[config.mk]
export PLATFORM = asap7
export DESIGN_NAME = snake_body
export DESIGN_NICKNAME = d
export VERILOG_FILES = /design/src/rtl/snake_body.sv
export SDC_FILE = /design/constraint.sdc
export NUM_CORES = 1
export LEC_CHECK = 0
export BUFFER_PORTS_ARGS = -buffer_cell BUFx2_ASAP7_75t_R
export CORE_UTILIZATION = 51
export CORNER = TC
export DETAILED_ROUTE_END_ITERATION = 10
export PLACE_DENSITY = 0.77
export SYNTH_ARGS = -nofsm -noshare
export SYNTH_HDL_FRONTEND = slang
export SYNTH_SLANG_ARGS = --single-unit
[constraint.sdc]
# times in ps, capacitances in fF
create_clock -name clk -period 900 [get_ports clk]
set_clock_uncertainty 15 [all_clocks]
set_input_delay 180 -clock clk [delete_from_list [all_inputs] [get_ports clk]]
set_output_delay 180 -clock clk [all_outputs]
set_load 1 [all_outputs]
[src/rtl/snake_body.sv]
// Snake body store: head position plus a ring of 2-bit link directions,
// game-step update, wall/self collision, and a gapless head-to-tail segment stream.
module snake_body #(
    parameter int GAME_WIDTH  = 18,
    parameter int GAME_HEIGHT = 13,
    parameter int MAX_LEN     = 32
) (
    input  logic                       clk,
    input  logic                       rst_n,
    input  logic                       game_rst_n,
    input  logic                       step,
    input  logic [1:0]                 step_dir,
    input  logic                       grow,
    output logic [4:0]                 snake_head_x,
    output logic [3:0]                 snake_head_y,
    output logic [4:0]                 snake_x,
    output logic [3:0]                 snake_y,
    output logic [1:0]                 snake_dir,
    output logic                       snake_first,
    output logic                       snake_last,
    output logic                       snake_valid,
    output logic [$clog2(MAX_LEN):0]   length,
    output logic                       full,
    output logic                       self_hit,
    output logic                       wall_hit,
    output logic                       dbg_walk_state
);

    localparam int PW = $clog2(MAX_LEN);
    localparam int LW = PW + 1;

    localparam logic [0:0] ST_IDLE = 1'b0;
    localparam logic [0:0] ST_EMIT = 1'b1;

    localparam logic [1:0] DIR_UP    = 2'd0;
    localparam logic [1:0] DIR_DOWN  = 2'd1;
    localparam logic [1:0] DIR_LEFT  = 2'd2;
    localparam logic [1:0] DIR_RIGHT = 2'd3;

    localparam logic [4:0]    INIT_X   = 5'd4;
    localparam logic [3:0]    INIT_Y   = 4'd7;
    localparam logic [LW-1:0] INIT_LEN = LW'(3);
    localparam logic [LW-1:0] LEN_MAX  = LW'(MAX_LEN);
    localparam logic [4:0]    X_BORDER = 5'(GAME_WIDTH + 1);
    localparam logic [3:0]    Y_BORDER = 4'(GAME_HEIGHT + 1);

    function automatic logic [4:0] move_x(input logic [4:0] x, input logic [1:0] d);
        case (d)
            DIR_LEFT:  move_x = x - 5'd1;
            DIR_RIGHT: move_x = x + 5'd1;
            default:   move_x = x;
        endcase
    endfunction

    function automatic logic [3:0] move_y(input logic [3:0] y, input logic [1:0] d);
        case (d)
            DIR_UP:   move_y = y - 4'd1;
            DIR_DOWN: move_y = y + 4'd1;
            default:  move_y = y;
        endcase
    endfunction

    // Game state
    logic [4:0]    head_x_q, head_x_d;
    logic [3:0]    head_y_q, head_y_d;
    logic [PW-1:0] hptr_q, hptr_d;
    logic [LW-1:0] len_q, len_d;
    logic [1:0]    link_q [MAX_LEN];
    logic [1:0]    link_d [MAX_LEN];
    logic          wall_hit_q, wall_hit_d;
    logic          self_hit_q, self_hit_d;

    // Walker state
    logic [0:0]    state_q, state_d;
    logic          start_q, start_d;
    logic [PW-1:0] idx_q, idx_d;
    logic [4:0]    wx_q, wx_d;
    logic [3:0]    wy_q, wy_d;
    logic          acc_q, acc_d;

    // Registered stream beat
    logic          sv_q, sv_d;
    logic          sf_q, sf_d;
    logic          sl_q, sl_d;
    logic [1:0]    sd_q, sd_d;
    logic [4:0]    sx_q, sx_d;
    logic [3:0]    sy_q, sy_d;

    // Step decode: a reversal request keeps the current heading
    logic [1:0]    heading;
    logic [1:0]    eff_dir;
    logic [4:0]    nx;
    logic [3:0]    ny;
    logic          on_border;
    logic          is_full;
    logic [PW-1:0] hptr_dec;

    assign heading   = link_q[hptr_q] ^ 2'b01;
    assign eff_dir   = ((step_dir ^ 2'b01) == heading) ? heading : step_dir;
    assign nx        = move_x(head_x_q, eff_dir);
    assign ny        = move_y(head_y_q, eff_dir);
    assign on_border = (nx == 5'd0) || (nx == X_BORDER) || (ny == 4'd0) || (ny == Y_BORDER);
    assign is_full   = (len_q == LEN_MAX);
    assign hptr_dec  = hptr_q - PW'(1);

    always_comb begin
        head_x_d   = head_x_q;
        head_y_d   = head_y_q;
        hptr_d     = hptr_q;
        len_d      = len_q;
        link_d     = link_q;
        wall_hit_d = wall_hit_q;
        if (!game_rst_n) begin
            head_x_d   = INIT_X;
            head_y_d   = INIT_Y;
            hptr_d     = '0;
            len_d      = INIT_LEN;
            wall_hit_d = 1'b0;
            for (int k = 0; k < MAX_LEN; k++) begin
                link_d[k] = DIR_LEFT;
            end
        end else if (step) begin
            if (on_border) begin
                wall_hit_d = 1'b1;
            end else begin
                hptr_d           = hptr_dec;
                link_d[hptr_dec] = eff_dir ^ 2'b01;
                head_x_d         = nx;
                head_y_d         = ny;
                if (grow && !is_full) begin
                    len_d = len_q + LW'(1);
                end
            end
        end
    end

    // Segment about to be emitted: IDLE always starts from the live head
    logic [PW-1:0] cur_i;
    logic [PW-1:0] cur_ptr;
    logic [4:0]    cur_x;
    logic [3:0]    cur_y;
    logic [1:0]    cur_dir;
    logic          cur_last;
    logic          cur_hit;
    logic          acc_next;
    logic          abort;

    assign cur_i    = (state_q == ST_IDLE) ? '0 : idx_q;
    assign cur_x    = (state_q == ST_IDLE) ? head_x_q : wx_q;
    assign cur_y    = (state_q == ST_IDLE) ? head_y_q : wy_q;
    assign cur_ptr  = hptr_q + cur_i;
    assign cur_dir  = link_q[cur_ptr];
    assign cur_last = ({1'b0, cur_i} == (len_q - LW'(1)));
    assign cur_hit  = (cur_i != '0) && (cur_x == head_x_q) && (cur_y == head_y_q);
    assign acc_next = ((cur_i == '0) ? 1'b0 : acc_q) | cur_hit;
    assign abort    = !game_rst_n || step || !start_q;

    always_comb begin
        state_d    = state_q;
        start_d    = 1'b1;
        idx_d      = idx_q;
        wx_d       = wx_q;
        wy_d       = wy_q;
        acc_d      = acc_q;
        self_hit_d = self_hit_q;
        sv_d       = 1'b0;
        sf_d       = 1'b0;
        sl_d       = 1'b0;
        sd_d       = 2'd0;
        sx_d       = 5'd0;
        sy_d       = 4'd0;
        if (abort) begin
            state_d = ST_IDLE;
            idx_d   = '0;
            acc_d   = 1'b0;
            if (!game_rst_n) begin
                self_hit_d = 1'b0;
            end
        end else begin
            state_d = ST_EMIT;
            sv_d    = 1'b1;
            sf_d    = (cur_i == '0);
            sl_d    = cur_last;
            sd_d    = cur_dir;
            sx_d    = cur_x;
            sy_d    = cur_y;
            acc_d   = acc_next;
            if (cur_last) begin
                // Wrap straight back to the head so the next beat follows with no gap
                idx_d      = '0;
                wx_d       = head_x_q;
                wy_d       = head_y_q;
                self_hit_d = acc_next;
            end else begin
                idx_d = cur_i + PW'(1);
                wx_d  = move_x(cur_x, cur_dir);
                wy_d  = move_y(cur_y, cur_dir);
            end
        end
    end

    always_ff @(posedge clk or negedge rst_n) begin
        if (!rst_n) begin
            head_x_q   <= INIT_X;
            head_y_q   <= INIT_Y;
            hptr_q     <= '0;
            len_q      <= INIT_LEN;
            wall_hit_q <= 1'b0;
            self_hit_q <= 1'b0;
            for (int k = 0; k < MAX_LEN; k++) begin
                link_q[k] <= DIR_LEFT;
            end
            state_q    <= ST_IDLE;
            start_q    <= 1'b0;
            idx_q      <= '0;
            wx_q       <= INIT_X;
            wy_q       <= INIT_Y;
            acc_q      <= 1'b0;
            sv_q       <= 1'b0;
            sf_q       <= 1'b0;
            sl_q       <= 1'b0;
            sd_q       <= 2'd0;
            sx_q       <= 5'd0;
            sy_q       <= 4'd0;
        end else begin
            head_x_q   <= head_x_d;
            head_y_q   <= head_y_d;
            hptr_q     <= hptr_d;
            len_q      <= len_d;
            wall_hit_q <= wall_hit_d;
            self_hit_q <= self_hit_d;
            link_q     <= link_d;
            state_q    <= state_d;
            start_q    <= start_d;
            idx_q      <= idx_d;
            wx_q       <= wx_d;
            wy_q       <= wy_d;
            acc_q      <= acc_d;
            sv_q       <= sv_d;
            sf_q       <= sf_d;
            sl_q       <= sl_d;
            sd_q       <= sd_d;
            sx_q       <= sx_d;
            sy_q       <= sy_d;
        end
    end

    assign snake_head_x   = head_x_q;
    assign snake_head_y   = head_y_q;
    assign snake_x        = sx_q;
    assign snake_y        = sy_q;
    assign snake_dir      = sd_q;
    assign snake_first    = sf_q;
    assign snake_last     = sl_q;
    assign snake_valid    = sv_q;
    assign length         = len_q;
    assign full           = is_full;
    assign self_hit       = self_hit_q;
    assign wall_hit       = wall_hit_q;
    assign dbg_walk_state = state_q;

endmodule

[asap7_excerpts/config.mk]
# Excerpt of asap7/config.mk
# A value set with ?= is a default, which the design's own settings replace.
export DONT_USE_CELLS          = *x1p*_ASAP7* *xp*_ASAP7*
export DONT_USE_CELLS          += SDF* ICG*
export IO_PLACER_H             ?= M4
export IO_PLACER_V             ?= M5
export MIN_ROUTING_LAYER       ?= M2
export MIN_CLK_ROUTING_LAYER   ?= M4
export MAX_ROUTING_LAYER       ?= M7
[asap7_excerpts/tech.lef]
# Excerpt of asap7/lef/asap7_tech_1x_201209.lef
LAYER M2
  TYPE ROUTING ;
  DIRECTION HORIZONTAL ;
  WIDTH 0.018 ;
  PITCH 0.045 0.036 ;
END M2
LAYER M3
  TYPE ROUTING ;
  DIRECTION VERTICAL ;
  PITCH 0.036 ;
  WIDTH 0.018 ;
END M3
LAYER M4
  TYPE ROUTING ;
  DIRECTION HORIZONTAL ;
  PITCH 0.048 ;
  WIDTH 0.024 ;
END M4
LAYER M5
  TYPE ROUTING ;
  DIRECTION VERTICAL ;
  PITCH 0.048 ;
  WIDTH 0.024 ;
END M5
LAYER M6
  TYPE ROUTING ;
  DIRECTION HORIZONTAL ;
  PITCH 0.064 ;
  WIDTH 0.032 ;
END M6
LAYER M7
  TYPE ROUTING ;
  DIRECTION VERTICAL ;
  PITCH 0.064 ;
  WIDTH 0.032 ;
  TYPE ROUTING ;
  DIRECTION VERTICAL ;
END M7
# Excerpt of asap7/lef/asap7sc7p5t_28_R_1x_220121a.lef
SITE asap7sc7p5t
  CLASS CORE ;
  SIZE 0.054 BY 0.270 ;
END asap7sc7p5t
[asap7_excerpts/setRC.tcl]
# Excerpt of asap7/setRC.tcl
# kohm/um and fF/um, for estimates until the routed wires are extracted.
set_layer_rc -layer M2 -resistance 4.62311E-02 -capacitance 1.84542E-01
set_layer_rc -layer M3 -resistance 3.63251E-02 -capacitance 1.53955E-01
set_layer_rc -layer M4 -resistance 2.03083E-02 -capacitance 1.89434E-01
set_layer_rc -layer M5 -resistance 1.93005E-02 -capacitance 1.71593E-01
set_layer_rc -layer M6 -resistance 1.18619E-02 -capacitance 1.76146E-01
set_layer_rc -layer M7 -resistance 1.25311E-02 -capacitance 1.47030E-01
set_wire_rc -signal -resistance 3.23151E-02 -capacitance 1.73323E-01
set_wire_rc -clock -resistance 5.13971E-02 -capacitance 1.44549E-01
[asap7_excerpts/cells.lib]
/* Parts of the Liberty data used for synthesis and timing (excerpt, values as in the source).
   Cells: for some kinds of gate, the type with the most instances after synthesis of the first run.
   Some cells of the worst setup path after synthesis of the first run are included. Delay tables
   are given for some arcs of that path, cut to the rows and columns near its slews and loads. Where
   several tables fit an arc's edges, the slowest sets its delay; tables that set no delay on this
   path are left out. Further tables are examples, with their first few index points only. All files
   have the units and conditions of the first. Other cells, attributes and tables are omitted. */
/* asap7/lib/NLDM/asap7sc7p5t_AO_RVT_TT_nldm_211120.lib.gz */
library (asap7sc7p5t_AO_RVT_TT_nldm_211120) {
  delay_model : table_lookup;
  capacitive_load_unit (1,ff);
  leakage_power_unit : "1pW";
  time_unit : "1ps";
  voltage_unit : "1V";
  input_threshold_pct_fall : 50;
  input_threshold_pct_rise : 50;
  nom_temperature : 25;
  nom_voltage : 0.7;
  output_threshold_pct_fall : 50;
  output_threshold_pct_rise : 50;
  slew_lower_threshold_pct_fall : 10;
  slew_lower_threshold_pct_rise : 10;
  slew_upper_threshold_pct_fall : 90;
  slew_upper_threshold_pct_rise : 90;
  operating_conditions (PVT_0P7V_25C) {
    process : 1;
    temperature : 25;
    voltage : 0.7;
  }
  lu_table_template (delay_template_7x7_x1) {
    variable_1 : input_net_transition;
    variable_2 : total_output_net_capacitance;
  }
  power_lut_template (power_template_7x7_x1) {
    variable_1 : input_transition_time;
    variable_2 : total_output_net_capacitance;
  }
  cell (AO21x1_ASAP7_75t_R) {
    area : 0.08748;
    leakage_power () {
      value : 121.333;
    }
    pin (Y) {
      direction : output;
      function : "(A1 * A2) + (B)";
      internal_power () {
        related_pin : "B";
        when : "(!A1 * !A2)";
        rise_power (power_template_7x7_x1) {
          index_1 ("5, 10");
          index_2 ("0.72, 1.44");
          values ( \
            "0.101072, 0.105126", \
            "0.096912, 0.100737" \
          );
        }
      }
    }
    pin (A1) {
      direction : input;
      capacitance : 0.556025;
      rise_capacitance : 0.556025;
      fall_capacitance : 0.547479;
    }
    pin (A2) {
      direction : input;
      capacitance : 0.57002;
      rise_capacitance : 0.57002;
      fall_capacitance : 0.56961;
    }
    pin (B) {
      direction : input;
      capacitance : 0.570737;
      rise_capacitance : 0.56451;
      fall_capacitance : 0.570737;
    }
  }
  cell (AOI211x1_ASAP7_75t_R) {
    area : 0.17496;
    pin (Y) {
      direction : output;
      function : "(!A1 * !B * !C) + (!A2 * !B * !C)";
      timing () {
        related_pin : "C";
        timing_sense : negative_unate;
        timing_type : combinational;
        when : "(!A1 * A2 * !B)";
        cell_fall (delay_template_7x7_x1) {
          index_1 ("40, 80, 160");
          index_2 ("0.72, 1.44");
          values ( \
            "15.9729, 20.148", \
            "21.0904, 26.7913", \
            "28.2358, 35.9317" \
          );
        }
      }
    }
    pin (A1) {
      direction : input;
      capacitance : 0.821352;
      rise_capacitance : 0.813361;
      fall_capacitance : 0.821352;
    }
    pin (A2) {
      direction : input;
      capacitance : 0.905058;
      rise_capacitance : 0.889274;
      fall_capacitance : 0.905058;
    }
    pin (B) {
      direction : input;
      capacitance : 0.880672;
      rise_capacitance : 0.866963;
      fall_capacitance : 0.880672;
    }
    pin (C) {
      direction : input;
      capacitance : 0.96419;
      rise_capacitance : 0.96419;
      fall_capacitance : 0.96351;
    }
  }
}
/* asap7/lib/NLDM/asap7sc7p5t_INVBUF_RVT_TT_nldm_220122.lib.gz */
library (asap7sc7p5t_INVBUF_RVT_TT_nldm_211120) {
  cell (BUFx2_ASAP7_75t_R) {
    area : 0.0729;
    leakage_power () {
      value : 136.426;
    }
    pin (Y) {
      direction : output;
      function : "A";
    }
    pin (A) {
      direction : input;
      capacitance : 0.534279;
      rise_capacitance : 0.534279;
      fall_capacitance : 0.53423;
    }
  }
  cell (INVx1_ASAP7_75t_R) {
    area : 0.04374;
    leakage_power () {
      value : 51.1588;
    }
    pin (Y) {
      direction : output;
      function : "!A";
    }
    pin (A) {
      direction : input;
      capacitance : 0.619928;
      rise_capacitance : 0.619928;
      fall_capacitance : 0.619647;
    }
  }
}
/* asap7/lib/NLDM/asap7sc7p5t_OA_RVT_TT_nldm_211120.lib.gz */
library (asap7sc7p5t_OA_RVT_TT_nldm_211120) {
  lu_table_template (delay_template_7x7_x1) {
    variable_1 : input_net_transition;
    variable_2 : total_output_net_capacitance;
  }
  cell (OA211x2_ASAP7_75t_R) {
    area : 0.11664;
    pin (Y) {
      direction : output;
      function : "(A1 * B * C) + (A2 * B * C)";
      timing () {
        related_pin : "C";
        timing_sense : positive_unate;
        timing_type : combinational;
        when : "(A1 * A2 * B)";
        cell_fall (delay_template_7x7_x1) {
          index_1 ("10, 20, 40");
          index_2 ("1.44, 2.88");
          values ( \
            "38.6479, 42.7264", \
            "42.104, 46.1781", \
            "49.774, 53.8421" \
          );
        }
      }
    }
    pin (A1) {
      direction : input;
      capacitance : 0.488092;
      rise_capacitance : 0.483123;
      fall_capacitance : 0.488092;
    }
    pin (A2) {
      direction : input;
      capacitance : 0.516908;
      rise_capacitance : 0.516651;
      fall_capacitance : 0.516908;
    }
    pin (B) {
      direction : input;
      capacitance : 0.393812;
      rise_capacitance : 0.393812;
      fall_capacitance : 0.387549;
    }
    pin (C) {
      direction : input;
      capacitance : 0.404454;
      rise_capacitance : 0.404454;
      fall_capacitance : 0.395856;
    }
  }
}
/* asap7/lib/NLDM/asap7sc7p5t_SEQ_RVT_TT_nldm_220123.lib */
library (asap7sc7p5t_SEQ_RVT_TT_nldm_220123) {
  lu_table_template (delay_template_7x7) {
    variable_1 : input_net_transition;
    variable_2 : total_output_net_capacitance;
  }
  power_lut_template (passive_power_template_7x1) {
    variable_1 : input_transition_time;
  }
  cell (DFFASRHQNx1_ASAP7_75t_R) {
    area : 0.37908;
    leakage_power () {
      value : 288.555;
    }
    pin (QN) {
      direction : output;
      function : "IQN";
      timing () {
        related_pin : "CLK";
        timing_sense : non_unate;
        timing_type : rising_edge;
        cell_fall (delay_template_7x7) {
          index_1 ("5, 10");
          index_2 ("0.72, 1.44, 2.88");
          values ( \
            "52.3163, 58.133, 67.2161", \
            "54.0278, 59.8579, 68.9454" \
          );
        }
      }
    }
    pin (CLK) {
      direction : input;
      capacitance : 0.462899;
      rise_capacitance : 0.462899;
      fall_capacitance : 0.461096;
      internal_power () {
        when : "(!D * !RESETN * !SETN * !QN)";
        rise_power (passive_power_template_7x1) {
          index_1 ("5, 10");
          values ( \
            "0.267014, 0.264108" \
          );
        }
      }
    }
    pin (D) {
      direction : input;
      capacitance : 0.561679;
      rise_capacitance : 0.561679;
      fall_capacitance : 0.558755;
    }
    pin (RESETN) {
      direction : input;
      capacitance : 0.73979;
      rise_capacitance : 0.73979;
      fall_capacitance : 0.737324;
    }
    pin (SETN) {
      direction : input;
      capacitance : 1.07945;
      rise_capacitance : 1.07724;
      fall_capacitance : 1.07945;
    }
    ff (IQN,IQNN) {
      clear : "!SETN";
      clocked_on : "CLK";
      next_state : "!D";
      preset : "!RESETN";
    }
  }
}
/* asap7/lib/NLDM/asap7sc7p5t_SIMPLE_RVT_TT_nldm_211120.lib.gz */
library (asap7sc7p5t_SIMPLE_RVT_TT_nldm_211120) {
  lu_table_template (delay_template_7x7_x1) {
    variable_1 : input_net_transition;
    variable_2 : total_output_net_capacitance;
  }
  cell (AND2x2_ASAP7_75t_R) {
    area : 0.08748;
    leakage_power () {
      value : 149.786;
    }
    pin (Y) {
      direction : output;
      function : "(A * B)";
    }
    pin (A) {
      direction : input;
      capacitance : 0.483326;
      rise_capacitance : 0.483326;
      fall_capacitance : 0.470103;
    }
    pin (B) {
      direction : input;
      capacitance : 0.526322;
      rise_capacitance : 0.526025;
      fall_capacitance : 0.526322;
    }
  }
  cell (FAx1_ASAP7_75t_R) {
    area : 0.20412;
    pin (CON) {
      direction : output;
      function : "(!A * !B) + (!A * !CI) + (!B * !CI)";
      timing () {
        related_pin : "CI";
        timing_sense : negative_unate;
        timing_type : combinational;
        when : "(!A * B)";
        cell_rise (delay_template_7x7_x1) {
          index_1 ("5, 10, 20");
          index_2 ("0.72, 1.44, 2.88, 5.76");
          values ( \
            "18.5292, 24.3588, 35.7799, 58.4032", \
            "20.0723, 25.8776, 37.3081, 60.1437", \
            "23.0903, 28.9828, 40.3977, 63.193" \
          );
        }
      }
    }
    pin (SN) {
      direction : output;
      function : "(A * B * !CI) + (A * !B * CI) + (!A * B * CI) + (!A * !B * !CI)";
    }
    pin (A) {
      direction : input;
      capacitance : 1.82696;
      rise_capacitance : 1.82329;
      fall_capacitance : 1.82696;
    }
    pin (B) {
      direction : input;
      capacitance : 1.99671;
      rise_capacitance : 1.99586;
      fall_capacitance : 1.99671;
    }
    pin (CI) {
      direction : input;
      capacitance : 1.49446;
      rise_capacitance : 1.4923;
      fall_capacitance : 1.49446;
    }
  }
  cell (NAND2x1_ASAP7_75t_R) {
    area : 0.08748;
    pin (Y) {
      direction : output;
      function : "(!A) + (!B)";
      timing () {
        related_pin : "A";
        timing_sense : negative_unate;
        timing_type : combinational;
        cell_fall (delay_template_7x7_x1) {
          index_1 ("20, 40, 80");
          index_2 ("0.72, 1.44");
          values ( \
            "10.6367, 13.1409", \
            "13.2224, 16.3091", \
            "16.2852, 20.5129" \
          );
        }
      }
    }
    pin (A) {
      direction : input;
      capacitance : 0.990183;
      rise_capacitance : 0.990183;
      fall_capacitance : 0.953971;
    }
    pin (B) {
      direction : input;
      capacitance : 0.990331;
      rise_capacitance : 0.988843;
      fall_capacitance : 0.990331;
    }
  }
  cell (NOR2x1_ASAP7_75t_R) {
    area : 0.08748;
    pin (Y) {
      direction : output;
      function : "(!A * !B)";
      timing () {
        related_pin : "A";
        timing_sense : negative_unate;
        timing_type : combinational;
        cell_rise (delay_template_7x7_x1) {
          index_1 ("10, 20, 40");
          index_2 ("2.88, 5.76");
          values ( \
            "19.6124, 30.8605", \
            "22.4117, 33.688", \
            "27.3509, 39.1046" \
          );
        }
      }
    }
    pin (A) {
      direction : input;
      capacitance : 1.00136;
      rise_capacitance : 0.963743;
      fall_capacitance : 1.00136;
    }
    pin (B) {
      direction : input;
      capacitance : 1.01718;
      rise_capacitance : 1.01718;
      fall_capacitance : 1.01471;
    }
  }
}
* Yosys cells after proc, flatten, opt, wreduce, memory -nomap -nowiden
Cells that the tools add are included.
** Word-level totals
- Word-level logic and storage cells :: 165
- Register bits :: 116
- Bits in latches :: 0
- Bits of input ports :: 7
- Memories :: 0
- Bits in read-only memories :: 0
- RAM bits :: 0
- Output and inout bits :: 33
** Operators by class
- Shifts and indexed selects :: 0
- $mul :: 0
- Add/subtract/negate cells :: 13
- Eq/ne operators :: 18
- Bitwise operators :: 7
- Divide/modulo/power cells :: 0
- Order comparisons :: 4
- Reductions and logical operators :: 23
- Muxes and demuxes :: 51
** Operators by type and width (count)
- $mux 64 :: 3
- $bwmux 64 :: 1
- $mux 5 :: 12
- $mux 4 :: 6
- $mux 6 :: 4
- $bmux 2 s5 :: 2
- $pmux 5 s2 :: 2
- $ge 6x6->1 const B :: 3
- $not 5->6 :: 3
- $pmux 4 s2 :: 2
- $add 5x1->5 const B :: 3
- $sub 5x1->5 const B :: 3
- $mux 2 :: 7
- $mux 1 :: 11
- $demux 2 s5 :: 1
- $logic_not 5->1 :: 2
- $add 4x1->4 const B :: 2
- $eq 2x2->1 const B :: 4
- $sub 4x1->4 const B :: 2
- $add 6x1->6 const B :: 1
- $eq 5x6->1 :: 1
- $eq 6x6->1 const B :: 1
- $lt 6x1->1 const B :: 1
- $ne 2x1->1 const B :: 3
- other kinds (20) :: 36

* Longest topological paths before layout
Gate-level depths: netlist of the first run.
- Depth in word-level cells :: 16
- Mapped depth :: 25

* Least setup slack after synthesis of the first run
OpenSTA, ideal clock, no wires.
- Path type :: flip-flop to flip-flop
- Start :: register hptr_q[0]
- End :: register wx_q[2]
- Required time :: 865.4 ps
- Setup time :: 19.6 ps
- Data arrival time :: 772.4 ps
- Setup slack :: 93.0 ps
- Stages on the path, launching flop included :: 23
- Path through :: DFFASRHQNx1 -> BUFx6f -> OR3x1 -> BUFx2 -> BUFx2 -> BUFx2 -> INVx1 -> FAx1 -> FAx1 -> BUFx2 -> AOI211x1 -> OR3x1 -> OA211x2 -> NOR2x1 -> BUFx2 -> AND2x2 -> INVx1 -> FAx1 -> FAx1 -> NAND2x1 -> OA211x2 -> AOI211x1 -> AO21x1
** On the way
- Longest elaborated chain between the ends :: 8
- Elaborated cells between the ends (all ways) :: 9
** Ends and longest elaborated chain
- start, declared :: RTL line 66 : logic [PW-1:0] hptr_q, hptr_d;
- start signal, assigned :: RTL line 228 : hptr_q <= hptr_d;
- $add 5x5->5 (*) :: RTL line 151 : assign cur_ptr = hptr_q + cur_i;
- $not 5->6 (implied by the code) (*) :: RTL line 152 : assign cur_dir = link_q[cur_ptr];
- $bmux 2 s5 (*) :: RTL line 152
- $mux 2 (implied by the code) (*) (2 in a row) :: RTL line 152
- $eq 2x2->1 :: RTL line 48 : case (d)
- $pmux 5 s2 (*) :: RTL line 48
- $mux 5 (*) :: RTL line 188 : if (cur_last) begin
- end signal, assigned :: RTL line 236 : wx_q <= wx_d;
- end, declared :: RTL line 77 : logic [4:0] wx_q, wx_d;
Every way passes the cells marked *; elsewhere a longest branch is shown, timed or not. The select of a mux whose other input is x is not followed.
A chain may end at the register's enable or synchronous reset.

* Worst setup path after layout of the first run
- Start :: register hptr_q[1]
- End :: register link_q[19] in the netlist's numbering
** On the way
- Longest elaborated chain between the ends :: 15
- Elaborated cells between the ends (all ways) :: 33
** Ends and longest elaborated chain
- $not 5->6 (implied by the code) :: RTL line 98 : assign heading = link_q[hptr_q] ^ 2'b01;
- $bmux 2 s5 :: RTL line 98
- $mux 2 (implied by the code) (2 in a row) :: RTL line 98
- $not 1->1 (no line)
- $eq 2x2->1 :: RTL line 99 : assign eff_dir = ((step_dir ^ 2'b01) == heading) ? heading : step_dir;
- $mux 2 :: RTL line 99
- $eq 2x2->1 :: RTL line 48
- $pmux 5 s2 :: RTL line 48
- $eq 5x5->1 / $logic_not 5->1 (equally long branches) :: RTL line 102 : assign on_border = (nx == 5'd0) || (nx == X_BORDER) || (ny == 4'd0) || (ny == Y_BORDER);
- $logic_or 1x1->1 (3 in a row) :: RTL line 102
- $ne 2x2->1 (no line)
- $reduce_and 2->1 (no line)
- end signal, assigned :: RTL line 232 : link_q <= link_d;
- end, declared :: RTL line 68 : logic [1:0] link_q [MAX_LEN];
Several ways; a longest one is shown, not always the timed one. The select of a mux whose other input is x is not followed.

* Use of the excerpt's cells after synthesis of the first run
** Cells by type
- DFFASRHQNx1 :: count 116, area of all instances 43.973 µm²
- AO21x1 :: count 110, area of all instances 9.623 µm²
- INVx1 :: count 110, area of all instances 4.811 µm²
- BUFx2 :: count 67, area of all instances 4.884 µm²
- AND2x2 :: count 66, area of all instances 5.774 µm²
- NAND2x1 :: count 59, area of all instances 5.161 µm²
- OA211x2 :: count 52, area of all instances 6.065 µm²
- NOR2x1 :: count 42, area of all instances 3.674 µm²
- AOI211x1 :: count 13, area of all instances 2.274 µm²
- FAx1 :: count 9, area of all instances 1.837 µm²
- types not in the excerpt (35) :: count 370, area of all instances 42.399 µm²
- all cells :: count 1014, area of all instances 130.476 µm²

* Worst setup path after synthesis of the first run, arc by arc
OpenSTA, ideal clock, no wires.
** Start of the path
- Path type :: flip-flop to flip-flop
- Clock arrival at the launching flip-flop :: 0.0 ps
** Arcs
- DFFASRHQNx1 :: timing arc CLK to QN, transitions rise to fall, input transition 0.0 ps, output load 2.39 fF, cell delay 62.4 ps, output arrival 62.4 ps
- BUFx6f :: timing arc A to Y, transitions fall to fall, input transition 34.7 ps, output load 7.31 fF, cell delay 29.0 ps, output arrival 91.4 ps
- OR3x1 :: timing arc A to Y, transitions fall to fall, input transition 13.8 ps, output load 0.53 fF, cell delay 26.9 ps, output arrival 118.4 ps
- BUFx2 :: timing arc A to Y, transitions fall to fall, input transition 11.5 ps, output load 5.30 fF, cell delay 28.2 ps, output arrival 146.5 ps
- BUFx2 :: timing arc A to Y, transitions fall to fall, input transition 22.2 ps, output load 5.45 fF, cell delay 32.2 ps, output arrival 178.7 ps
- BUFx2 :: timing arc A to Y, transitions fall to fall, input transition 22.8 ps, output load 5.53 fF, cell delay 32.5 ps, output arrival 211.2 ps
- INVx1 :: timing arc A to Y, transitions fall to rise, input transition 23.1 ps, output load 1.49 fF, cell delay 16.3 ps, output arrival 227.6 ps
- FAx1 :: timing arc CI to CON, transitions rise to fall, input transition 19.1 ps, output load 1.49 fF, cell delay 23.2 ps, output arrival 250.8 ps
- FAx1 :: timing arc CI to SN, transitions fall to rise, input transition 34.1 ps, output load 4.08 fF, cell delay 103.0 ps, output arrival 353.8 ps
- BUFx2 :: timing arc A to Y, transitions rise to rise, input transition 119.9 ps, output load 8.01 fF, cell delay 54.2 ps, output arrival 408.0 ps
- AOI211x1 :: timing arc C to Y, transitions rise to fall, input transition 40.5 ps, output load 0.55 fF, cell delay 15.1 ps, output arrival 423.0 ps
- OR3x1 :: timing arc B to Y, transitions fall to fall, input transition 23.4 ps, output load 0.39 fF, cell delay 30.1 ps, output arrival 453.1 ps
- OA211x2 :: timing arc B to Y, transitions fall to fall, input transition 10.3 ps, output load 1.55 fF, cell delay 37.2 ps, output arrival 490.4 ps
- NOR2x1 :: timing arc A to Y, transitions fall to rise, input transition 16.0 ps, output load 3.79 fF, cell delay 24.8 ps, output arrival 515.2 ps
- BUFx2 :: timing arc A to Y, transitions rise to rise, input transition 37.4 ps, output load 6.97 fF, cell delay 38.8 ps, output arrival 554.0 ps
- AND2x2 :: timing arc B to Y, transitions rise to rise, input transition 34.5 ps, output load 2.62 fF, cell delay 30.8 ps, output arrival 584.8 ps
- INVx1 :: timing arc A to Y, transitions rise to fall, input transition 17.4 ps, output load 1.49 fF, cell delay 12.7 ps, output arrival 597.5 ps
- FAx1 :: timing arc CI to CON, transitions fall to rise, input transition 14.2 ps, output load 2.67 fF, cell delay 37.0 ps, output arrival 634.5 ps
- FAx1 :: timing arc CI to SN, transitions rise to rise, input transition 65.9 ps, output load 0.99 fF, cell delay 55.1 ps, output arrival 689.5 ps
- NAND2x1 :: timing arc A to Y, transitions rise to fall, input transition 47.7 ps, output load 0.40 fF, cell delay 12.3 ps, output arrival 701.9 ps
- OA211x2 :: timing arc C to Y, transitions fall to fall, input transition 12.3 ps, output load 0.88 fF, cell delay 37.9 ps, output arrival 739.7 ps
- AOI211x1 :: timing arc B to Y, transitions fall to rise, input transition 13.7 ps, output load 0.56 fF, cell delay 14.2 ps, output arrival 753.9 ps
- AO21x1 :: timing arc B to Y, transitions rise to rise, input transition 23.3 ps, output load 0.56 fF, cell delay 18.5 ps, output arrival 772.4 ps
** End of the path
- Data arrival time :: 772.4 ps
- Required time :: 865.4 ps
- Setup slack :: 93.1 ps

==> impl_results.html, run 1 <==
<table>
<tr><th>Metric</th><th>Value</th></tr>
<tr><th colspan="2">Worst setup path</th></tr>
<tr><td>Critical Path RT</td><td>between 900 and 1000 ps</td></tr>
<tr><td>Element type at the critical path end</td><td>flip-flop</td></tr>
<tr><td>Critical setup path kind</td><td>flip-flop to flip-flop</td></tr>
<tr><td>Critical-path maximum fanout</td><td>50</td></tr>
<tr><td>Arrival @ worst endpoint</td><td>between 900 and 1000 ps</td></tr>
<tr><td>Startpoint type of the worst setup path</td><td>flip-flop</td></tr>
<tr><th colspan="2">Clock network</th></tr>
<tr><td>Clock-pin slew on the worst setup and hold paths</td><td>15 ps</td></tr>
<tr><td>Level count of the clock H-tree</td><td>4</td></tr>
<tr><td>CTS Hold Buffers Added</td><td>0</td></tr>
<tr><td>Root Buffer Master</td><td>BUFx4</td></tr>
<tr><td>Number of buffers added for setup after CTS</td><td>0</td></tr>
<tr><td>Clock latency at the later pin of the worst-skew pair</td><td>87 ps</td></tr>
<tr><td>Clock tree from TritonCTS</td><td>done</td></tr>
<tr><td>Number of gates resized after cts</td><td>0</td></tr>
<tr><td>Maximum buffer depth of the clock tree</td><td>2</td></tr>
<tr><td>Number of clock sinks seen by CTS</td><td>between 100 and 150</td></tr>
<tr><td>Total CTS buffers</td><td>17</td></tr>
<tr><th colspan="2">Die</th></tr>
<tr><td>Boundary Pins</td><td>40</td></tr>
<tr><td>Die span in x</td><td>18.0 µm</td></tr>
<tr><td>Placeable Area</td><td>roughly 250 µm²</td></tr>
<tr><td>Initial cell density of the core</td><td>between 50% and 60%</td></tr>
<tr><td>Overall die area</td><td>approximately 320 µm²</td></tr>
<tr><td>Die H</td><td>around 18 µm</td></tr>
<tr><td>Site Rows</td><td>58</td></tr>
<tr><th colspan="2">Power</th></tr>
<tr><td>Worst IR Drop VDD</td><td>about 3100 µV</td></tr>
<tr><td>Relative contribution of the clock network to total power</td><td>20.7%</td></tr>
<tr><td>Comb power frac</td><td>between 50 and 60%</td></tr>
<tr><td>Switching power as a share of total power</td><td>between 40% and 50%</td></tr>
<tr><td>Switch Pwr</td><td>0.374 mW</td></tr>
<tr><td>Int Power</td><td>roughly 0.44 mW</td></tr>
<tr><td>Power density of the placed cells</td><td>~5700 mW/mm²</td></tr>
<tr><td>LEAKAGE</td><td>about 110 nW</td></tr>
<tr><td>Sequential share of power</td><td>around a fifth</td></tr>
<tr><th colspan="2">Global routing</th></tr>
<tr><td>Pin count of the biggest net entering global routing</td><td>just over 70</td></tr>
<tr><td>First-pass GRT wire length</td><td>between 4 and 5 mm</td></tr>
<tr><td>Overall global routing resource usage</td><td>roughly an eighth</td></tr>
<tr><td>Gr ovfl total</td><td>0</td></tr>
<tr><td>Vias in the first global route</td><td>8999</td></tr>
<tr><th colspan="2">Cells and area</th></tr>
<tr><td>Number of antenna repair diodes</td><td>0</td></tr>
<tr><td>Number of nets in the finished design</td><td>around 1100</td></tr>
<tr><td>Total of fill cells in the finished design</td><td>1306</td></tr>
<tr><td>Total non-filler cell area in the finished layout</td><td>142 µm²</td></tr>
<tr><td>Synth-to-layout area growth</td><td>8.84%</td></tr>
<tr><td>Total area of sequential cells</td><td>roughly 44 µm²</td></tr>
<tr><td>Leading cell type in the layout, fill and taps excluded</td><td>TIEHIx1</td></tr>
<tr><td>Area taken by multi-input logic gates</td><td>approximately 75 µm²</td></tr>
<tr><td>Commonest cells after routing, fill and taps aside</td><td>TIEHIx1 (117), DFFASRHQNx1 (116), INVx1 (110), AO21x1 (110), AND2x2 (66)</td></tr>
<tr><td>Ratio of cells with drive above 1 in the final layout</td><td>27.7%</td></tr>
<tr><th colspan="2">Route</th></tr>
<tr><td>Overall routed net length</td><td>3.25 mm</td></tr>
<tr><td>Total via count in the routed design</td><td>between 10000 and 15000</td></tr>
<tr><td>Via/cell ratio</td><td>just over 8</td></tr>
<tr><td>Wirelength per Cell</td><td>between 2 and 3 µm</td></tr>
<tr><td>Number of optimization iterations in the first detailed-route pass</td><td>4</td></tr>
<tr><td>Post-detailed-route count of antenna-violating nets</td><td>0</td></tr>
<tr><td>Number of DRC violations after detailed-routing iteration 0</td><td>roughly 270</td></tr>
<tr><td>DRC violation count after routing</td><td>0</td></tr>
<tr><th colspan="2">Run status</th></tr>
<tr><td>Run status</td><td>finished clean</td></tr>
<tr><th colspan="2">STA</th></tr>
<tr><td>Count of pins over their slew limit</td><td>0</td></tr>
<tr><td>Count of endpoints failing hold in the final timing report</td><td>0</td></tr>
<tr><td>Max_slew headroom</td><td>19.5%</td></tr>
<tr><td>Actual slew at the worst max-slew pin</td><td>between 200 and 300 ps</td></tr>
<tr><td>Maximum clock frequency</td><td>~1.1 GHz</td></tr>
<tr><td>Min cycle time layout</td><td>just under 900 ps</td></tr>
<tr><td>RSZ-0062 raised after global routing</td><td>no</td></tr>
<tr><td>Post-Route Setup TNS</td><td>0 ps</td></tr>
<tr><td>Setup-violating endpoint count in the final report</td><td>0</td></tr>
<tr><td>Crit share post-route</td><td>roughly 97%</td></tr>
<tr><th colspan="2">Synthesis</th></tr>
<tr><td>Synthesized flop and latch total</td><td>116</td></tr>
<tr><td>Cells after synthesis</td><td>just over 1000</td></tr>
<tr><td>Mapped Area</td><td>roughly 130 µm²</td></tr>
<tr><td>Async set-reset flop share out of synthesis</td><td>100%</td></tr>
<tr><td>Sequential element share of the synthesized area</td><td>between 30% and 40%</td></tr>
<tr><td>Main synth FF type</td><td>DFFASRHQNx1</td></tr>
<tr><td>Number of warnings issued by yosys</td><td>1</td></tr>
<tr><td>Library cells used by synthesis</td><td>45</td></tr>
<tr><td>Synthesized area divided by synthesized cell count</td><td>~0.13 µm²</td></tr>
<tr><th colspan="2">Placement</th></tr>
<tr><td>Port bufs</td><td>39</td></tr>
<tr><td>Estimated wirelength of the detail-placed design</td><td>~2.2 mm</td></tr>
<tr><td>Placer's final routability congestion estimate</td><td>roughly 0.64</td></tr>
<tr><td>Cell Area, Placed</td><td>between 100 and 150 µm²</td></tr>
<tr><th colspan="2">Job</th></tr>
<tr><td>Max capacitance violation total</td><td>0</td></tr>
<tr><th colspan="2">Worst hold path</th></tr>
<tr><td>Hold/Removal Path Class</td><td>flip-flop to flip-flop</td></tr>
</table>
==> synth_stat cells, types with 9 or more instances <==
library cell,count,area share [%]
OA21x2,32,2.5
OR2x2,12,0.80
NAND2x1,59,4.0
INVx1,110,3.7
OAI21x1,30,2.7
XNOR2x2,27,3.3
NOR2x1,42,2.8
AND2x2,66,4.4
BUFx2,67,3.7
BUFx3,11,0.74
AO21x1,110,7.4
AND3x1,62,4.2
AND4x1,32,2.5
AOI21x1,14,1.3
AO221x1,31,3.5
AOI211x1,13,1.7
OR3x1,52,3.5
FAx1,9,1.4
OA211x2,52,4.6
DFFASRHQNx1,116,34
XOR2x2,11,1.4
OR4x1,10,0.78
==> power groups by stage <==
stage | clock network (mW) | logic (mW) | registers (mW)
2_1_floorplan | 0 | 0.436 | 0.157
3_3_place_gp | 0 | 0.474 | 0.164
3_5_place_dp | 0 | 0.477 | 0.164
4_1_cts | 0.169 | 0.478 | 0.162
5_1_grt | 0.175 | 0.501 | 0.163
6_report | 0.169 | 0.484 | 0.162
==> kinds of logic (layout without fill, tap and decap cells) <==
kind of cell	Yosys count	count (layout)	synth area share (%)
adder cells (fa/ha/maj)	9	9	1.41
buffers and inverters	196	203	8.85
AND/OR/NAND/NOR	350	350	24.6
flip-flops	116	116	33.7
XOR/XNOR	38	38	4.67
other	1	117	0.0335
AO/OA/AOI/OAI	304	304	26.8
==> layer usage <==
metal	GRT usage [%]	wire (µm)
M6	0	0
M7	0	0
M4	4.40	515
M5	1.82	48
M2	28.3	1080
M3	24.6	1600
==> worst max-delay path, stage by stage (launching register included) <==
cell,delay (ps)
DFFASRHQNx1,60
BUFx6f,45
AND2x4,46
AO21x1,25
AO221x1,37
AO221x1,38
AND2x2,25
XNOR2x2,31
NAND3x1,9
OA21x2,22
NAND2x1,21
INVx1,18
FAx1,36
FAx1,84
AND2x2,37
AO21x1,27
AND3x1,20
INVx1,10
AOI211x1,19
OR4x1,42
OA21x2,26
OR2x2,66
OR3x1,51
AO221x1,34
==> per-stage QoR <==
step / std cells / hold WS (ps) / worst slack [ps] / util [%] / power (mW)
floorplan: 1130 / 39.7 / 93.1 / - / 0.593
global placement: 1221 / 41.8 / 63.6 / 54.9 / 0.638
detailed placement: 1221 / 42.3 / 48.0 / 54.9 / 0.641
CTS: 1253 / 42.0 / 40.9 / 56.9 / 0.809
global route: 1253 / 43.9 / 4.94 / 56.9 / 0.839
finish: 1253 / 42.0 / 26.2 / 56.9 / 0.816
==> registers in the layout, summed over array words and instances (netlist names), 2 cells and up <==
signal / cells
link_q: 64
length: 6
hptr_q: 5
idx_q: 5
snake_head_x: 5
snake_x: 5
wx_q: 5
snake_head_y: 4
snake_y: 4
wy_q: 4
snake_dir: 2
==> path summary, 6_finish.rpt <==
kind	startpoint	to	slack, ps	cells past startpoint
hold reg to reg	link_q[33]	link_q[33]	42	1
min in group asynchronous	rst_n	start_q	88	1
setup / recovery	hptr_q[1]	link_q[19]	26	23
setup reg to reg	hptr_q[1]	link_q[19]	26	23
max in group asynchronous	rst_n	link_q[31]	608	2
hold / removal	link_q[33]	link_q[33]	42	1
==> layout make-up <==
| cell class | instances | area share (%) |
|---|---|---|
| multi-input cells | 701 | 52.8 |
| tie cells | 117 | 3.60 |
| clock buffers | 22 | 2.89 |
| repair buffers | 58 | 3.28 |
| flip-flops and latches | 116 | 31.0 |
| well taps | 116 | 2.38 |
| inverters | 113 | 3.52 |
| clock inverters | 10 | 0.616 |
Power figures use the tool's default switching activity.
==> inputs of run 2 (changes only) <==
--- a/config.mk
+++ b/config.mk
@@ -5,6 +5,7 @@
 export SDC_FILE = /design/constraint.sdc
 export NUM_CORES = 1
 export LEC_CHECK = 0
+export ABC_AREA = 1
 export BUFFER_PORTS_ARGS = -buffer_cell BUFx2_ASAP7_75t_R
 export CORE_UTILIZATION = 51
 export CORNER = TC
==> run 2 against run 1 <==
Clock power is 8% higher. First-iteration DRC count rose by 7.9%. Setup slack gained 0.74 ps. Critical path type unchanged. Critical endpoint is now link_q[51].
==> impl_results.html, run 2 <==
<table>
<tr><th>Metric</th><th>Value</th></tr>
<tr><th colspan="2">Run status</th></tr>
<tr><td>Run status</td><td>finished clean</td></tr>
<tr><th colspan="2">Clock network</th></tr>
<tr><td>Root Buffer Master</td><td>BUFx4</td></tr>
<tr><td>Number of gates resized after cts</td><td>0 (unchanged)</td></tr>
<tr><td>Clock latency at the later pin of the worst-skew pair</td><td>87 ps (about the same)</td></tr>
<tr><td>Number of clock sinks seen by CTS</td><td>116 (unchanged)</td></tr>
<tr><td>Maximum buffer depth of the clock tree</td><td>2 (unchanged)</td></tr>
<tr><td>Total CTS buffers</td><td>17 (unchanged)</td></tr>
<tr><td>Clock-pin slew on the worst setup and hold paths</td><td>16 ps (about the same)</td></tr>
<tr><td>Clock tree from TritonCTS</td><td>done</td></tr>
<tr><td>CTS Hold Buffers Added</td><td>0 (unchanged)</td></tr>
<tr><td>Level count of the clock H-tree</td><td>4 (unchanged)</td></tr>
<tr><td>Number of buffers added for setup after CTS</td><td>0 (unchanged)</td></tr>
<tr><th colspan="2">Route</th></tr>
<tr><td>Via/cell ratio</td><td>7.54 (-8.0%)</td></tr>
<tr><td>DRC violation count after routing</td><td>0 (unchanged)</td></tr>
<tr><td>Number of optimization iterations in the first detailed-route pass</td><td>4 (unchanged)</td></tr>
<tr><td>Number of DRC violations after detailed-routing iteration 0</td><td>287 (+7.9%)</td></tr>
<tr><td>Overall routed net length</td><td>3.29 mm (+1.3%)</td></tr>
<tr><td>Wirelength per Cell</td><td>2.26 µm (-13%)</td></tr>
<tr><td>Post-detailed-route count of antenna-violating nets</td><td>0 (unchanged)</td></tr>
<tr><td>Total via count in the routed design</td><td>11000 (+7.0%)</td></tr>
<tr><th colspan="2">Cells and area</th></tr>
<tr><td>Top reg by flops</td><td>link_q</td></tr>
<tr><td>Number of antenna repair diodes</td><td>0 (unchanged)</td></tr>
<tr><td>Total of fill cells in the finished design</td><td>1472 (+13%)</td></tr>
<tr><td>Leading cell type in the layout, fill and taps excluded</td><td>INVx1</td></tr>
<tr><td>Ratio of cells with drive above 1 in the final layout</td><td>14.9% (-13 points)</td></tr>
<tr><td>Commonest cells after routing, fill and taps aside</td><td>INVx1 (197), NOR2x1 (146), OAI21x1 (117), TIEHIx1 (117), DFFASRHQNx1 (116)</td></tr>
<tr><td>Synth-to-layout area growth</td><td>8.52%</td></tr>
<tr><td>Number of nets in the finished design</td><td>1336 (+17%)</td></tr>
<tr><td>Post-layout utilization of the core</td><td>56.5% (-0.42 points)</td></tr>
<tr><td>Max FFs per register</td><td>64 (unchanged)</td></tr>
<tr><th colspan="2">Synthesis</th></tr>
<tr><td>Library cells used by synthesis</td><td>41 (-8.9%)</td></tr>
<tr><td>Mapped Area</td><td>148 µm² (+13%)</td></tr>
<tr><td>Top cells by count, synth</td><td>INVx1 (198), NOR2x1 (146), OAI21x1 (117)</td></tr>
<tr><td>Sequential element share of the synthesized area</td><td>29.8% (-3.9 points)</td></tr>
<tr><td>Adder-cell share of the synthesized area</td><td>1.24% (-0.16 points)</td></tr>
<tr><td>Most area-hungry cell type in the Yosys netlist</td><td>DFFASRHQNx1</td></tr>
<tr><td>Area contributors post-synth</td><td>DFFASRHQNx1 (30%), OAI21x1 (9.2%), NOR2x1 (8.6%)</td></tr>
<tr><td>Synthesized area divided by synthesized cell count</td><td>0.124 µm² (-4.0%)</td></tr>
<tr><td>Area share of the largest cell type after synthesis</td><td>29.8% (-3.9 points)</td></tr>
<tr><td>Area fraction in and, or, nand and nor cells after synthesis</td><td>26.8% (+2.2 points)</td></tr>
<tr><td>Most frequent cell after synthesis</td><td>INVx1</td></tr>
<tr><td>Share of the synthesized netlist area taken by xor and xnor gates</td><td>2.50% (-2.2 points)</td></tr>
<tr><td>Number of warnings issued by yosys</td><td>1 (unchanged)</td></tr>
<tr><td>Cells after synthesis</td><td>1196 (+18%)</td></tr>
<tr><td>Synthesized flop and latch total</td><td>116 (unchanged)</td></tr>
<tr><td>Share of the synthesized area in compound gates (AO/OA/AOI/OAI)</td><td>28.7% (+2.0 points)</td></tr>
<tr><td>Main synth FF type</td><td>DFFASRHQNx1</td></tr>
<tr><td>Main combinational cell family by area after synthesis</td><td>compound AO/OA/AOI/OAI gates</td></tr>
<tr><td>Async set-reset flop share out of synthesis</td><td>100% (unchanged)</td></tr>
<tr><th colspan="2">Placement</th></tr>
<tr><td>Port bufs</td><td>39 (unchanged)</td></tr>
<tr><td>Placer's final routability congestion estimate</td><td>0.611 (-3.9%)</td></tr>
<tr><td>Estimated wirelength of the detail-placed design</td><td>2.27 mm (+1.6%)</td></tr>
<tr><td>Place WS</td><td>50.4 ps (+2.40 ps)</td></tr>
<tr><th colspan="2">STA</th></tr>
<tr><td>Max_slew headroom</td><td>24.3% (+4.8 points)</td></tr>
<tr><td>Crit share post-route</td><td>97.0% (about the same)</td></tr>
<tr><td>Setup-violating endpoint count in the final report</td><td>0 (unchanged)</td></tr>
<tr><td>Min cycle time layout</td><td>873 ps (-0.743 ps)</td></tr>
<tr><td>Actual slew at the worst max-slew pin</td><td>242 ps (-15.3 ps)</td></tr>
<tr><td>Count of pins over their slew limit</td><td>0 (unchanged)</td></tr>
<tr><td>RSZ-0062 raised after global routing</td><td>no</td></tr>
<tr><td>Worst-case setup margin in the final layout</td><td>26.9 ps (+0.743 ps)</td></tr>
<tr><td>Maximum clock frequency</td><td>1.15 GHz (about the same)</td></tr>
<tr><td>Count of endpoints failing hold in the final timing report</td><td>0 (unchanged)</td></tr>
<tr><td>Post-Route Setup TNS</td><td>0 ps (unchanged)</td></tr>
<tr><th colspan="2">Global routing</th></tr>
<tr><td>Overall global routing resource usage</td><td>11.1% (-0.99 points)</td></tr>
<tr><td>Pin count of the biggest net entering global routing</td><td>73 (+2.8%)</td></tr>
<tr><td>First-pass GRT wire length</td><td>5.16 mm (+4.9%)</td></tr>
<tr><td>Gr ovfl total</td><td>0 (unchanged)</td></tr>
<tr><td>GRT Max-Usage Layer</td><td>M2</td></tr>
<tr><td>M3 Track Usage GR</td><td>23.9% (-0.72 points)</td></tr>
<tr><td>GRT M4 Usage</td><td>2.03% (-2.4 points)</td></tr>
<tr><td>Vias in the first global route</td><td>9855 (+9.5%)</td></tr>
<tr><td>M2 demand-to-capacity share in global routing</td><td>26.1% (-2.2 points)</td></tr>
<tr><th colspan="2">Worst setup path</th></tr>
<tr><td>Depth of the worst register-to-register path</td><td>25 (+8.7%)</td></tr>
<tr><td>Count of cell instances traversed by the critical path</td><td>25 (+8.7%)</td></tr>
<tr><td>Kind of cell adding the most delay to the critical path</td><td>simple AND/OR/NAND/NOR gates</td></tr>
<tr><td>Arrival @ worst endpoint</td><td>924 ps (-12 ps)</td></tr>
<tr><td>Minimum setup slack among reg-to-reg paths</td><td>27 ps (about the same)</td></tr>
<tr><td>Bufs and invs on worst path</td><td>5 (+2)</td></tr>
<tr><td>Critical Path RT</td><td>951 ps (-12 ps)</td></tr>
<tr><td>Worst Setup SP</td><td>hptr_q[1]</td></tr>
<tr><td>Critical setup path kind</td><td>flip-flop to flip-flop</td></tr>
<tr><td>CP max-delay cell</td><td>DFFASRHQNx1</td></tr>
<tr><td>Critical Path Most Common Cell</td><td>OAI21x1</td></tr>
<tr><td>Endpoint of the most critical setup path</td><td>link_q[51]</td></tr>
<tr><td>Startpoint type of the worst setup path</td><td>flip-flop</td></tr>
<tr><td>Reg2reg start</td><td>hptr_q[1]</td></tr>
<tr><td>Critical-path maximum fanout</td><td>47 (-6.0%)</td></tr>
<tr><td>CP max stage delay</td><td>101 ps (+18 ps)</td></tr>
<tr><td>Element type at the critical path end</td><td>flip-flop</td></tr>
<tr><td>Reg-to-reg endpoint</td><td>link_q[51]</td></tr>
<tr><th colspan="2">Power</th></tr>
<tr><td>LEAKAGE</td><td>115 nW (+4.5%)</td></tr>
<tr><td>Worst IR Drop VDD</td><td>2310 µV (-25%)</td></tr>
<tr><td>Power density of the placed cells</td><td>6000 mW/mm² (+4.4%)</td></tr>
<tr><th colspan="2">Die</th></tr>
<tr><td>Overall die area</td><td>362 µm² (+12%)</td></tr>
<tr><td>Site Rows</td><td>62 (+6.9%)</td></tr>
<tr><td>Boundary Pins</td><td>40 (unchanged)</td></tr>
<tr><td>Initial cell density of the core</td><td>52.1% (-0.24 points)</td></tr>
<tr><td>Placeable Area</td><td>284 µm² (+14%)</td></tr>
<tr><td>Die H</td><td>19.0 µm (+5.7%)</td></tr>
<tr><td>Die span in x</td><td>19.0 µm (+5.7%)</td></tr>
<tr><th colspan="2">Worst hold path</th></tr>
<tr><td>Hold/Removal Path Class</td><td>flip-flop to flip-flop</td></tr>
<tr><td>Instance count along the most critical hold path</td><td>1 (unchanged)</td></tr>
<tr><th colspan="2">Job</th></tr>
<tr><td>Max capacitance violation total</td><td>0 (unchanged)</td></tr>
</table>
run 2: worst reg2reg max path, stage by stage, from the launching register on:
cell,delay [ps]
DFFASRHQNx1,101
BUFx6f,46
NOR2x2,61
AOI22x1,42
INVx1,19
OAI21x1,13
AOI21x1,15
OAI21x1,13
NAND2x1,25
OAI21x1,25
NAND2x1,40
NOR2x1,25
FAx1,53
INVx1,38
AO21x1,29
AO21x1,22
INVx1,16
OAI21x1,18
XOR2x2,40
OAI21x1,14
OAI21x1,25
NOR2x1,24
BUFx6f,47
NAND2x1,55
NOR2x1,16
NOR2x1,15
run 2: cell type report:
class	count	area (µm²)	area share, %
Sequential cell	116	44.0	27.4
Clock buffer	22	4.36	2.72
Timing Repair Buffer	63	5.44	3.39
Clock inverter	10	1.43	0.891
Tap cell	124	3.62	2.25
Multi-Input combinational cell	804	87.5	54.6
Tie cell	117	5.12	3.19
Inverter	201	8.91	5.55
run 2: how the worst min path moves through the flow:
stage               start         end  slack (ps)
2_1_floorplan  link_q[48]  link_q[48]          40
3_3_place_gp   link_q[48]  link_q[48]          42
3_5_place_dp   link_q[48]  link_q[48]          42
4_1_cts        link_q[48]  link_q[48]          42
5_1_grt        link_q[48]  link_q[48]          42
6_report       link_q[48]  link_q[48]          42
run 2: routing by layer:
layer / share of wire, % / wire [µm]
M5: 1.4 / 47
M4: 13 / 414
M3: 52 / 1710
M7: 0 / 0
M2: 34 / 1120
M6: 0 / 0
run 2: metrics by stage:
stage / hold slack [ps] / power, mW / instance area [µm²] / instances
2_1_floorplan: 39.9 / 0.723 / 153 / 1312
3_5_place_dp: 42.2 / 0.775 / 155 / 1425
5_1_grt: 42.3 / 0.993 / 160 / 1457
6_report: 41.9 / 0.962 / 160 / 1457
4_1_cts: 41.9 / 0.958 / 160 / 1457
3_3_place_gp: 41.8 / 0.768 / 155 / 1425
run 2: logic make-up (layout without fill, tap and decap cells):
| group | Yosys count | after routing |
|---|---|---|
| AND/OR/NAND/NOR | 388 | 388 |
| AO/OA/AOI/OAI | 384 | 384 |
| buffers and inverters | 275 | 296 |
| flip-flops | 116 | 116 |
| XOR/XNOR | 23 | 23 |
| adder cells (fa/ha/maj) | 9 | 9 |
| other | 1 | 117 |
run 2: where the power goes:
part           total (mW)  internal [mW]  switching (mW)
clock network       0.183          0.106          0.0768
registers           0.179          0.148          0.0302
logic               0.600          0.206           0.394
==> inputs of run 3 (changes only) <==
--- a/config.mk
+++ b/config.mk
@@ -7,6 +7,7 @@
 export LEC_CHECK = 0
 export ABC_AREA = 1
 export BUFFER_PORTS_ARGS = -buffer_cell BUFx2_ASAP7_75t_R
+export CORE_MARGIN = 1.2
 export CORE_UTILIZATION = 51
 export CORNER = TC
 export DETAILED_ROUTE_END_ITERATION = 10
==> run 3 against run 2 <==
Register-to-register slack better by 17 ps. Die area is 4.2% higher. Critical path depth is 1 lower. Clock power is 5% lower. Maximum frequency is 2.0% higher. Clock-buffer cell count is 2 lower. Routed wire length is 2.8% lower. First-iteration DRC count is 41% lower. Utilization is 0.21 points lower.
==> impl_results.html, run 3 (synthesized netlist as in run 2, its figures left out) <==
<table>
<tr><th>Metric</th><th>Value</th></tr>
<tr><th colspan="2">Run status</th></tr>
<tr><td>Run status</td><td>finished clean</td></tr>
<tr><th colspan="2">Cells and area</th></tr>
<tr><td>Max FFs per register</td><td>64 (unchanged)</td></tr>
<tr><td>Ratio of cells with drive above 1 in the final layout</td><td>14.9% (unchanged)</td></tr>
<tr><td>Number of nets in the finished design</td><td>1336 (unchanged)</td></tr>
<tr><td>Leading cell type in the layout, fill and taps excluded</td><td>INVx1</td></tr>
<tr><td>Post-layout utilization of the core</td><td>56.3% (-0.21 points)</td></tr>
<tr><td>Number of antenna repair diodes</td><td>0 (unchanged)</td></tr>
<tr><td>Top reg by flops</td><td>link_q</td></tr>
<tr><td>Commonest cells after routing, fill and taps aside</td><td>INVx1 (197), NOR2x1 (146), OAI21x1 (117), TIEHIx1 (117), DFFASRHQNx1 (116)</td></tr>
<tr><td>Synth-to-layout area growth</td><td>8.12%</td></tr>
<tr><th colspan="2">STA</th></tr>
<tr><td>Count of endpoints failing hold in the final timing report</td><td>0 (unchanged)</td></tr>
<tr><td>Count of pins over their slew limit</td><td>0 (unchanged)</td></tr>
<tr><td>Setup-violating endpoint count in the final report</td><td>0 (unchanged)</td></tr>
<tr><td>Crit share post-route</td><td>95.2% (-1.9 points)</td></tr>
<tr><td>Min cycle time layout</td><td>856 ps (-16.7 ps)</td></tr>
<tr><td>Actual slew at the worst max-slew pin</td><td>220 ps (-21.8 ps)</td></tr>
<tr><td>Max_slew headroom</td><td>31.1% (+6.8 points)</td></tr>
<tr><td>Maximum clock frequency</td><td>1.17 GHz (+2.0%)</td></tr>
<tr><td>Smallest hold slack</td><td>41.4 ps (-0.451 ps)</td></tr>
<tr><td>RSZ-0062 raised after global routing</td><td>no</td></tr>
<tr><td>Worst-case setup margin in the final layout</td><td>43.6 ps (+16.7 ps)</td></tr>
<tr><td>Post-Route Setup TNS</td><td>0 ps (unchanged)</td></tr>
<tr><th colspan="2">Die</th></tr>
<tr><td>Die span in x</td><td>19.4 µm (+2.1%)</td></tr>
<tr><td>Initial cell density of the core</td><td>52.1% (unchanged)</td></tr>
<tr><td>Boundary Pins</td><td>40 (unchanged)</td></tr>
<tr><td>Die H</td><td>19.4 µm (+2.1%)</td></tr>
<tr><td>Placeable Area</td><td>284 µm² (unchanged)</td></tr>
<tr><td>Overall die area</td><td>377 µm² (+4.2%)</td></tr>
<tr><td>Site Rows</td><td>62 (unchanged)</td></tr>
<tr><th colspan="2">Placement</th></tr>
<tr><td>Port bufs</td><td>39 (unchanged)</td></tr>
<tr><td>Place WS</td><td>55.8 ps (+5.43 ps)</td></tr>
<tr><td>Placer's final routability congestion estimate</td><td>0.592 (-3.0%)</td></tr>
<tr><td>Estimated wirelength of the detail-placed design</td><td>2.23 mm (-2.0%)</td></tr>
<tr><th colspan="2">Worst setup path</th></tr>
<tr><td>Reg2reg start</td><td>hptr_q[1]</td></tr>
<tr><td>Kind of cell adding the most delay to the critical path</td><td>simple AND/OR/NAND/NOR gates</td></tr>
<tr><td>Critical-path maximum fanout</td><td>47 (unchanged)</td></tr>
<tr><td>Element type at the critical path end</td><td>flip-flop</td></tr>
<tr><td>CP max stage delay</td><td>111 ps (+9 ps)</td></tr>
<tr><td>CP max-delay cell</td><td>DFFASRHQNx1</td></tr>
<tr><td>Worst Setup SP</td><td>hptr_q[1]</td></tr>
<tr><td>Critical setup path kind</td><td>flip-flop to flip-flop</td></tr>
<tr><td>Arrival @ worst endpoint</td><td>907 ps (-17 ps)</td></tr>
<tr><td>Critical Path RT</td><td>950 ps (about the same)</td></tr>
<tr><td>Crit-path cells</td><td>NOR2x2, AOI22x1, INVx1, OAI21x1, AOI21x1, OAI21x1, NAND2x1, OAI21x1, NAND2x1, NOR2x1, FAx1, INVx1, AO21x1, AO21x1, INVx1, OAI21x1, XOR2x2, OAI21x1, OAI21x1, NOR2x1, BUFx6f, NAND2x1, NOR2x1, NOR2x1</td></tr>
<tr><td>Startpoint type of the worst setup path</td><td>flip-flop</td></tr>
<tr><td>Bufs and invs on worst path</td><td>4 (-1)</td></tr>
<tr><td>Critical Path Most Common Cell</td><td>OAI21x1</td></tr>
<tr><th colspan="2">Power</th></tr>
<tr><td>Total power draw</td><td>0.947 mW (-1.5%)</td></tr>
<tr><td>Power density of the placed cells</td><td>5930 mW/mm² (-1.2%)</td></tr>
<tr><td>LEAKAGE</td><td>115 nW (-0.63%)</td></tr>
<tr><td>Worst IR Drop VDD</td><td>2300 µV (-0.50%)</td></tr>
<tr><th colspan="2">Route</th></tr>
<tr><td>Total via count in the routed design</td><td>10900 (-1.1%)</td></tr>
<tr><td>Number of optimization iterations in the first detailed-route pass</td><td>4 (unchanged)</td></tr>
<tr><td>Overall routed net length</td><td>3.20 mm (-2.8%)</td></tr>
<tr><td>Number of DRC violations after detailed-routing iteration 0</td><td>169 (-41%)</td></tr>
<tr><td>Post-detailed-route count of antenna-violating nets</td><td>0 (unchanged)</td></tr>
<tr><td>Via/cell ratio</td><td>7.46 (-1.1%)</td></tr>
<tr><td>Wirelength per Cell</td><td>2.20 µm (-2.8%)</td></tr>
<tr><td>DRC violation count after routing</td><td>0 (unchanged)</td></tr>
<tr><th colspan="2">Global routing</th></tr>
<tr><td>Pin count of the biggest net entering global routing</td><td>71 (-2.7%)</td></tr>
<tr><td>Gr ovfl total</td><td>0 (unchanged)</td></tr>
<tr><td>First-pass GRT wire length</td><td>5.10 mm (-1.1%)</td></tr>
<tr><td>Overall global routing resource usage</td><td>10.4% (-0.75 points)</td></tr>
<tr><td>Vias in the first global route</td><td>9818 (-0.38%)</td></tr>
<tr><th colspan="2">Clock network</th></tr>
<tr><td>Clock-pin slew on the worst setup and hold paths</td><td>16 ps (about the same)</td></tr>
<tr><td>Level count of the clock H-tree</td><td>4 (unchanged)</td></tr>
<tr><td>CTS Hold Buffers Added</td><td>0 (unchanged)</td></tr>
<tr><td>Root Buffer Master</td><td>BUFx4</td></tr>
<tr><td>Clock tree from TritonCTS</td><td>done</td></tr>
<tr><td>Number of clock sinks seen by CTS</td><td>116 (unchanged)</td></tr>
<tr><td>Number of gates resized after cts</td><td>0 (unchanged)</td></tr>
<tr><td>Total CTS buffers</td><td>17 (unchanged)</td></tr>
<tr><td>Number of buffers added for setup after CTS</td><td>0 (unchanged)</td></tr>
<tr><td>Maximum buffer depth of the clock tree</td><td>2 (unchanged)</td></tr>
<tr><td>Clock latency at the later pin of the worst-skew pair</td><td>86 ps (about the same)</td></tr>
<tr><th colspan="2">Job</th></tr>
<tr><td>Max capacitance violation total</td><td>0 (unchanged)</td></tr>
<tr><th colspan="2">Worst hold path</th></tr>
<tr><td>Hold/Removal Path Class</td><td>flip-flop to flip-flop</td></tr>
<tr><td>Startpoint of the worst hold path</td><td>link_q[62]</td></tr>
</table>
run 3: final timing paths:
check / endpoint / slack [ps] / depth (start not counted)
max: link_q[51] / 44 / 24
min: link_q[62] / 41 / 1
max reg2reg: link_q[51] / 44 / 24
min reg2reg: link_q[62] / 41 / 1
max in group asynchronous: link_q[55] / 574 / 2
min in group asynchronous: wx_q[0] / 99 / 1
run 3: per-layer routing:
metal  wire, µm  GRT usage (%)
M6            0              0
M7            0              0
M2         1110           23.9
M5           55           1.98
M3         1690           22.3
M4          343           1.92
run 3: final cells by class:
cell class,count,area (µm²)
clock buffer,20,3.95
clock inverter,12,1.36
fill,1490,124
inverter,201,8.91
multi-input combinational,804,87.5
sequential,116,44.0
tap,124,3.62
tie,117,5.12
timing repair buffer,63,5.32
run 3: report_power, final:
| group | switching [mW] | internal [mW] |
|---|---|---|
| clock | 0.0764 | 0.0977 |
| sequential | 0.0306 | 0.148 |
| combinational | 0.388 | 0.205 |
| total | 0.495 | 0.451 |
run 3: stage by stage:
| step | cell area, µm² | instances |
|---|---|---|
| 6_report | 160 | 1457 |
| 2_1_floorplan | 153 | 1312 |
| 4_1_cts | 160 | 1457 |
| 3_3_place_gp | 154 | 1425 |
| 5_1_grt | 160 | 1457 |
| 3_5_place_dp | 154 | 1425 |
